--- src/rtl/regfile_alu_pipe_if.sv ---
// Issue/result bus of regfile_alu_pipe.
// The master issues micro-ops and consumes retired results; the slave is the pipeline.
interface regfile_alu_pipe_if #(
    parameter int WIDTH = 32,
    parameter int NREGS = 32
);
    localparam int AW = $clog2(NREGS);

    logic             in_valid;
    logic             in_ready;
    logic [2:0]       in_op;
    logic [AW-1:0]    in_rs1;
    logic [AW-1:0]    in_rs2;
    logic [AW-1:0]    in_rd;
    logic             in_we;
    logic             res_valid;
    logic [WIDTH-1:0] res_data;
    logic [AW-1:0]    res_rd;
    logic             res_zero;

    modport master (
        output in_valid, in_op, in_rs1, in_rs2, in_rd, in_we,
        input  in_ready, res_valid, res_data, res_rd, res_zero
    );

    modport slave (
        input  in_valid, in_op, in_rs1, in_rs2, in_rd, in_we,
        output in_ready, res_valid, res_data, res_rd, res_zero
    );
endinterface

--- src/rtl/regfile_alu_pipe.sv ---
// Register file + ALU as a two-stage issue/execute pipeline.
// Stage X result is forwarded to the operands of the op being issued.
// Optional feature macro: ALU_MUL_EN -- op 011 becomes a WIDTH-cycle
// shift-add multiply; when undefined op 011 returns 0 in one cycle.
module regfile_alu_pipe #(
    parameter int WIDTH = 32,
    parameter int NREGS = 32,
    localparam int AW = $clog2(NREGS)
) (
    input  logic             clk,
    input  logic             rst,
    regfile_alu_pipe_if.slave bus,
    input  logic             dbg_we,
    input  logic [AW-1:0]    dbg_addr,
    input  logic [WIDTH-1:0] dbg_wdata,
    input  logic [AW-1:0]    probe_addr,
    output logic [WIDTH-1:0] probe_data
);
    localparam logic [2:0] OP_AND = 3'b000;
    localparam logic [2:0] OP_OR  = 3'b001;
    localparam logic [2:0] OP_ADD = 3'b010;
    localparam logic [2:0] OP_MUL = 3'b011;
    localparam logic [2:0] OP_SUB = 3'b110;
    localparam logic [2:0] OP_SLT = 3'b111;

    // Stage X state
    logic             x_valid_q, x_valid_d;
    logic [2:0]       x_op_q,    x_op_d;
    logic [WIDTH-1:0] x_a_q,     x_a_d;
    logic [WIDTH-1:0] x_b_q,     x_b_d;
    logic [AW-1:0]    x_rd_q,    x_rd_d;
    logic             x_we_q,    x_we_d;

    // Retire registers
    logic             res_valid_q, res_valid_d;
    logic [WIDTH-1:0] res_data_q,  res_data_d;
    logic [AW-1:0]    res_rd_q,    res_rd_d;
    logic             res_zero_q,  res_zero_d;

    logic             x_done;
    logic [WIDTH-1:0] x_result;
    logic             x_slt;
    logic             accept;
    logic             wb_en;
    logic             fwd_a, fwd_b;
    logic [WIDTH-1:0] op_a, op_b;
    logic [WIDTH-1:0] rf [NREGS];

`ifdef ALU_MUL_EN
    localparam int CW = (WIDTH > 1) ? $clog2(WIDTH) : 1;
    logic [CW-1:0]    mul_cnt_q, mul_cnt_d;
    logic [WIDTH-1:0] x_acc_q,   x_acc_d;
    logic [WIDTH-1:0] mul_step;

    // Partial product for the current multiplier bit (x_b_q shifts right, x_a_q left)
    assign mul_step = x_b_q[0] ? x_a_q : '0;
    // A multiply occupies stage X until its counter reaches the last bit
    assign x_done   = x_valid_q && ((x_op_q != OP_MUL) || (mul_cnt_q == CW'(WIDTH - 1)));
`else
    assign x_done   = x_valid_q;
`endif

    assign bus.in_ready = !x_valid_q || x_done;
    assign accept       = bus.in_valid && bus.in_ready;
    assign wb_en        = x_done && x_we_q && (x_rd_q != '0);

    // Register file: r0 is constant zero, others take pipeline writeback over debug writes
    generate
        for (genvar gi = 0; gi < NREGS; gi++) begin : g_reg
            if (gi == 0) begin : g_zero
                assign rf[gi] = '0;
            end else begin : g_flop
                logic [WIDTH-1:0] reg_q, reg_d;

                // Next value: pipeline result wins a same-edge conflict with a debug write
                always_comb begin
                    reg_d = reg_q;
                    if (dbg_we && (dbg_addr == AW'(gi))) begin
                        reg_d = dbg_wdata;
                    end
                    if (wb_en && (x_rd_q == AW'(gi))) begin
                        reg_d = x_result;
                    end
                end

                // Register storage with synchronous clear
                always_ff @(posedge clk) begin
                    if (rst) begin
                        reg_q <= '0;
                    end else begin
                        reg_q <= reg_d;
                    end
                end

                assign rf[gi] = reg_q;
            end
        end
    endgenerate

    assign probe_data = rf[probe_addr];

    // ALU result of the op held in stage X
    always_comb begin
        x_slt    = $signed(x_a_q) < $signed(x_b_q);
        x_result = '0;
        case (x_op_q)
            OP_AND:  x_result = x_a_q & x_b_q;
            OP_OR:   x_result = x_a_q | x_b_q;
            OP_ADD:  x_result = x_a_q + x_b_q;
            OP_SUB:  x_result = x_a_q - x_b_q;
            OP_SLT:  x_result = {{(WIDTH-1){1'b0}}, x_slt};
`ifdef ALU_MUL_EN
            OP_MUL:  x_result = x_acc_q + mul_step;
`endif
            default: x_result = '0;
        endcase
    end

    // Operand fetch with forwarding from a finishing stage-X op
    always_comb begin
        fwd_a = wb_en && (x_rd_q == bus.in_rs1);
        fwd_b = wb_en && (x_rd_q == bus.in_rs2);
        op_a  = fwd_a ? x_result : rf[bus.in_rs1];
        op_b  = fwd_b ? x_result : rf[bus.in_rs2];
    end

    // Stage X load / multiply iteration / retire bookkeeping
    always_comb begin
        x_valid_d   = x_valid_q;
        x_op_d      = x_op_q;
        x_a_d       = x_a_q;
        x_b_d       = x_b_q;
        x_rd_d      = x_rd_q;
        x_we_d      = x_we_q;
`ifdef ALU_MUL_EN
        mul_cnt_d   = mul_cnt_q;
        x_acc_d     = x_acc_q;
`endif
        res_valid_d = x_done;
        res_data_d  = res_data_q;
        res_rd_d    = res_rd_q;
        res_zero_d  = res_zero_q;

        if (x_done) begin
            res_data_d = x_result;
            res_rd_d   = x_rd_q;
            res_zero_d = (x_result == '0);
        end

        if (accept) begin
            x_valid_d = 1'b1;
            x_op_d    = bus.in_op;
            x_a_d     = op_a;
            x_b_d     = op_b;
            x_rd_d    = bus.in_rd;
            x_we_d    = bus.in_we;
`ifdef ALU_MUL_EN
            mul_cnt_d = '0;
            x_acc_d   = '0;
`endif
        end else if (x_done) begin
            x_valid_d = 1'b0;
`ifdef ALU_MUL_EN
        end else if (x_valid_q) begin
            // One multiplier bit per cycle
            x_acc_d   = x_acc_q + mul_step;
            x_a_d     = x_a_q << 1;
            x_b_d     = x_b_q >> 1;
            mul_cnt_d = mul_cnt_q + 1'b1;
`endif
        end
    end

    // Pipeline state registers; reset drops any in-flight op
    always_ff @(posedge clk) begin
        if (rst) begin
            x_valid_q   <= 1'b0;
            x_op_q      <= '0;
            x_a_q       <= '0;
            x_b_q       <= '0;
            x_rd_q      <= '0;
            x_we_q      <= 1'b0;
`ifdef ALU_MUL_EN
            mul_cnt_q   <= '0;
            x_acc_q     <= '0;
`endif
            res_valid_q <= 1'b0;
            res_data_q  <= '0;
            res_rd_q    <= '0;
            res_zero_q  <= 1'b1;
        end else begin
            x_valid_q   <= x_valid_d;
            x_op_q      <= x_op_d;
            x_a_q       <= x_a_d;
            x_b_q       <= x_b_d;
            x_rd_q      <= x_rd_d;
            x_we_q      <= x_we_d;
`ifdef ALU_MUL_EN
            mul_cnt_q   <= mul_cnt_d;
            x_acc_q     <= x_acc_d;
`endif
            res_valid_q <= res_valid_d;
            res_data_q  <= res_data_d;
            res_rd_q    <= res_rd_d;
            res_zero_q  <= res_zero_d;
        end
    end

    assign bus.res_valid = res_valid_q;
    assign bus.res_data  = res_data_q;
    assign bus.res_rd    = res_rd_q;
    assign bus.res_zero  = res_zero_q;
endmodule

--- src/flat_wrapper.sv ---
// flat-port wrapper written by rule: the top's interface ports become plain ports
module regfile_alu_pipe_flat 
#(
    parameter int WIDTH = 32,
    parameter int NREGS = 32,
    localparam int AW = $clog2(NREGS)
)
  (clk, rst, dbg_we, dbg_addr, dbg_wdata, probe_addr, probe_data, bus_in_valid, bus_in_op, bus_in_rs1, bus_in_rs2, bus_in_rd, bus_in_we, bus_in_ready, bus_res_valid, bus_res_data, bus_res_rd, bus_res_zero);
  regfile_alu_pipe_if #(.WIDTH(WIDTH), .NREGS(NREGS)) bus_i ();
  input  logic clk;
  input  logic rst;
  input  logic dbg_we;
  input  logic [AW-1:0] dbg_addr;
  input  logic [WIDTH-1:0] dbg_wdata;
  input  logic [AW-1:0] probe_addr;
  output logic [WIDTH-1:0] probe_data;
  input wire logic [$bits(bus_i.in_valid)-1:0] bus_in_valid;
  input wire logic [$bits(bus_i.in_op)-1:0] bus_in_op;
  input wire logic [$bits(bus_i.in_rs1)-1:0] bus_in_rs1;
  input wire logic [$bits(bus_i.in_rs2)-1:0] bus_in_rs2;
  input wire logic [$bits(bus_i.in_rd)-1:0] bus_in_rd;
  input wire logic [$bits(bus_i.in_we)-1:0] bus_in_we;
  output wire logic [$bits(bus_i.in_ready)-1:0] bus_in_ready;
  output wire logic [$bits(bus_i.res_valid)-1:0] bus_res_valid;
  output wire logic [$bits(bus_i.res_data)-1:0] bus_res_data;
  output wire logic [$bits(bus_i.res_rd)-1:0] bus_res_rd;
  output wire logic [$bits(bus_i.res_zero)-1:0] bus_res_zero;
  assign bus_i.in_valid = bus_in_valid;
  assign bus_i.in_op = bus_in_op;
  assign bus_i.in_rs1 = bus_in_rs1;
  assign bus_i.in_rs2 = bus_in_rs2;
  assign bus_i.in_rd = bus_in_rd;
  assign bus_i.in_we = bus_in_we;
  assign bus_in_ready = bus_i.in_ready;
  assign bus_res_valid = bus_i.res_valid;
  assign bus_res_data = bus_i.res_data;
  assign bus_res_rd = bus_i.res_rd;
  assign bus_res_zero = bus_i.res_zero;
  regfile_alu_pipe #(.WIDTH(WIDTH), .NREGS(NREGS)) u_core (.clk(clk), .rst(rst), .bus(bus_i), .dbg_we(dbg_we), .dbg_addr(dbg_addr), .dbg_wdata(dbg_wdata), .probe_addr(probe_addr), .probe_data(probe_data));
endmodule
--- config.mk ---
export PLATFORM = asap7
export DESIGN_NAME = regfile_alu_pipe_flat
export DESIGN_NICKNAME = d
export VERILOG_FILES = /design/src/rtl/regfile_alu_pipe_if.sv /design/src/rtl/regfile_alu_pipe.sv /design/src/flat_wrapper.sv
export SDC_FILE = /design/constraint.sdc
export NUM_CORES = 2
export LEC_CHECK = 0
export ABC_AREA = 1
export BUFFER_PORTS_ARGS = -buffer_cell BUFx4_ASAP7_75t_R
export CAP_MARGIN = 5
export CORE_ASPECT_RATIO = 1.1
export CORE_MARGIN = 2
export CORE_UTILIZATION = 60
export CORNER = TC
export CTS_CLUSTER_SIZE = 40
export DETAILED_ROUTE_END_ITERATION = 8
export HOLD_SLACK_MARGIN = 8.0
export PLACE_DENSITY = 0.79
export SYNTH_ARGS = -nofsm -noshare
export SYNTH_HDL_FRONTEND = slang
export SYNTH_SLANG_ARGS = --single-unit
--- constraint.sdc ---
# times in ps, capacitances in fF
create_clock -name clk -period 560 [get_ports clk]
set_input_delay 28 -clock clk [delete_from_list [all_inputs] [get_ports clk]]
set_output_delay 28 -clock clk [all_outputs]
set_load 2 [all_outputs]
==> results.yml <==
final_layout:
  area_growth_pct: 1.82
  finalNonFillerCells: 12400
  drive_above_1_share: 0.246
  final_common_cell: "AO21x1"
  nFillCells: 11800
  nets: 12000
  diodes: 0
  multi_input_area_um2: 899
  regArea_um2: 322
  most-common-layout-cells: "AO21x1, DFFHQNx1, OA21x2"
yosys:
  syn_nets: 12500
  synth_compound_area_frac: 0.468
  synth_seq_area_share: 0.237
  synthAdderAreaFrac: 0.000879
  synth_ff_type: "DFFHQNx1"
  synthSimpleGateAreaFrac: 0.185
  syn_inst: 12400
  netlist_area_um2: 1360
  synthArstFlopShare: 0
  synth-xor-area-share: 0.00698
  synth_cell_types: 45
  ys_seq_elements: 1105
  syn_avg_cell_area_um2: 0.109
  synth_comb_area_leader: "compound AO/OA/AOI/OAI gates"
  ys_warn_count: 1
clock_network:
  clkTransAtPathRegs_ps: 17
  cts_setup_buffers: 0
  h-tree-depth: 3
  cts_made_buffers: 66
  clock_latency_ps: 105
  cts_sinks: 1105
  cts_resized: 0
  cts_hold_buffers: 84
  cts-root-buf: "BUFx16f"
  cts_buffer_depth: 3
  cts_tree: "done"
global_route:
  grt_start_max_net_pins: 167
  grt_pass1_wl_um: 79800
  grtUsageTotal: 0.256
  grt_pass1_vias: 113000
  grt_overflow: 0
detailed_routing:
  drc: 0
  wl_per_cell_um: 4.86
  vias: 136000
  drt_first_pass_iters: 5
  finalWirelength_um: 60200
  antenna_left: 0
  drt_iter0_drc: 4497
  viasPerCell: 11.0
sta:
  hold_viol_final: 0
  min_period_ps: 556
  skew_ps: 11.5
  slew_headroom: -0.185
  fin_tns_setup_ps: 0
  fin_crit_sh: 0.992
  rsz0062_at_grt: "false"
  fmax_ghz: 1.80
  finalSetupViolations: 0
  worst-slew-pin-transition_ps: 379
  maxSlewViolCount: 100
power_and_ir_drop:
  finalPower_w: 0.00647
  peakVddDrop_mv: 3.06
  power_density_nw_per_um2: 4670
  p_leak_nw: 1350
worst_setup_path:
  critPathMaxFanout: 21
  cp_cell_sequence: "INVx2 -> FAx1 -> INVx1 -> NAND2x1 -> AOI21x1 -> AOI21x1 -> OAI21x1 -> AOI21x1 -> XOR2x2 -> OA21x2 -> NAND2x2 -> INVx2 -> AO21x1 -> AOI21x1"
  endpoint_kind: "register"
  crit_path_max_incr_delay_ps: 87
  crit_arrival_ps: 638
  path_delay_family: "compound AO/OA/AOI/OAI gates"
  cpMaxStageDelayCell: "DFFHQNx1"
  worst-setup-path-type: "reg -> reg"
  startpoint_type: "register"
  crit_path_frequent_cell: "AOI21x1"
  required_ps: 642
  crit_buf_inv: 3
die:
  pin_count: 137
  die_w_um: 49.4
  num_rows: 184
  start_util: 0.604
  die_h_um: 53.9
  die_area_um2: 2660
  core_area_um2: 2250
placed_design:
  hpwl_um: 38300
  globalplace.congestion: 0.720
  placed_cells: 12200
  numPortBuffers: 135
job:
  cap_violations: 0
hold_path:
  hold_class: "in -> reg"
outcome:
  violations: "max-slew violations"
  status: "finished with violations"
[synthesized netlist by cell type, drive strengths merged (235+ instances only)]
| cell type | number | area (µm²) |
|---|---|---|
| AO21 | 3436 | 301 |
| BUF | 1315 | 98.1 |
| DFFHQN | 1105 | 322 |
| OA21 | 1029 | 105 |
| INV | 906 | 40.1 |
| NAND2 | 831 | 73.4 |
| AND2 | 727 | 64.1 |
| NOR2 | 708 | 62.9 |
| AOI21 | 415 | 48.4 |
| AND3 | 308 | 26.9 |
| AO22 | 249 | 32.7 |
| OAI21 | 235 | 27.4 |
[report_power, final]
group / total, W / internal, W / switching [W]
combinational: 0.00171 / 0.000621 / 0.00109
clock: 0.00233 / 0.00136 / 0.000969
sequential: 0.00243 / 0.00239 / 0.0000432
total: 0.00647 / 0.00437 / 0.00210
[routing by layer]
layer	share of wire	wire length, µm	global-route usage
M3	0.42	25400	0.475
M4	0.25	15300	0.189
M6	0.011	642	0.00291
M5	0.099	5970	0.143
M2	0.21	12800	0.460
M7	0.00078	47	0.00144
[worst min-delay path, stage by stage]
cell and delay [ps]:
BUFx2 13, BUFx4 43, OA21x2 32, AOI221x1 13
[path summary, 6_finish.rpt]
path / start / slack [ps] / end / depth (start not counted)
setup reg to reg: u_core.x_a_q[1]$_SDFFE_PP0P_ / 4 / u_core.g_reg[13].g_flop.reg_q[22]$_SDFFE_PP0P_ / 14
hold reg to reg: u_core.g_reg[1].g_flop.reg_q[7]$_SDFFE_PP0P_ / 59 / u_core.g_reg[1].g_flop.reg_q[7]$_SDFFE_PP0P_ / 1
setup / recovery: u_core.x_a_q[1]$_SDFFE_PP0P_ / 4 / u_core.g_reg[13].g_flop.reg_q[22]$_SDFFE_PP0P_ / 14
hold / removal: bus_in_valid / 22 / u_core.x_b_q[12]$_SDFFE_PP0P_ / 4
[registers in the layout (all words and copies together), names as in the netlist]
name,flops
u_core.x_a_q,32
u_core.x_we_q,1
u_core.res_valid_d,1
u_core.bus.res_data,32
u_core.x_op_q,3
u_core.x_rd_q,5
u_core.g.g_flop.reg_q,992
u_core.bus.res_rd,5
u_core.bus.res_zero,1
u_core.x_b_q,32
u_core.bus.res_valid,1
[area by class of cell]
cell class              instances  share of cell area
clock buffers                  96              0.0244
clock inverters                16             0.00161
inverters                     906              0.0295
multi-input cells            9112               0.650
flip-flops and latches       1105               0.233
well taps                     461             0.00971
tie cells                       1           0.0000316
repair buffers                695              0.0524
[cell families after synthesis]
group,Yosys count
simple gates,2827
xor+xnor,59
buf+inv,2221
flops,1105
compound gates,6218
other cells,1
fa+ha+maj,8
[through the flow]
| stage | setup slack [ps] | util | hold slack, ps | instance area (µm²) |
|---|---|---|---|---|
| final | 4.29 | 0.615 | 21.8 | 1380 |
| after global routing | 4.74 | 0.615 | 20.6 | 1380 |
| after CTS | 33.4 | 0.615 | 8.59 | 1380 |
| after detailed placement | 39.3 | 0.596 | 58.3 | 1340 |
| after global placement | 43.0 | 0.596 | 58.1 | 1340 |
| after floorplan | 105 | - | 38.7 | 1360 |
Power figures use the tool's default switching activity.
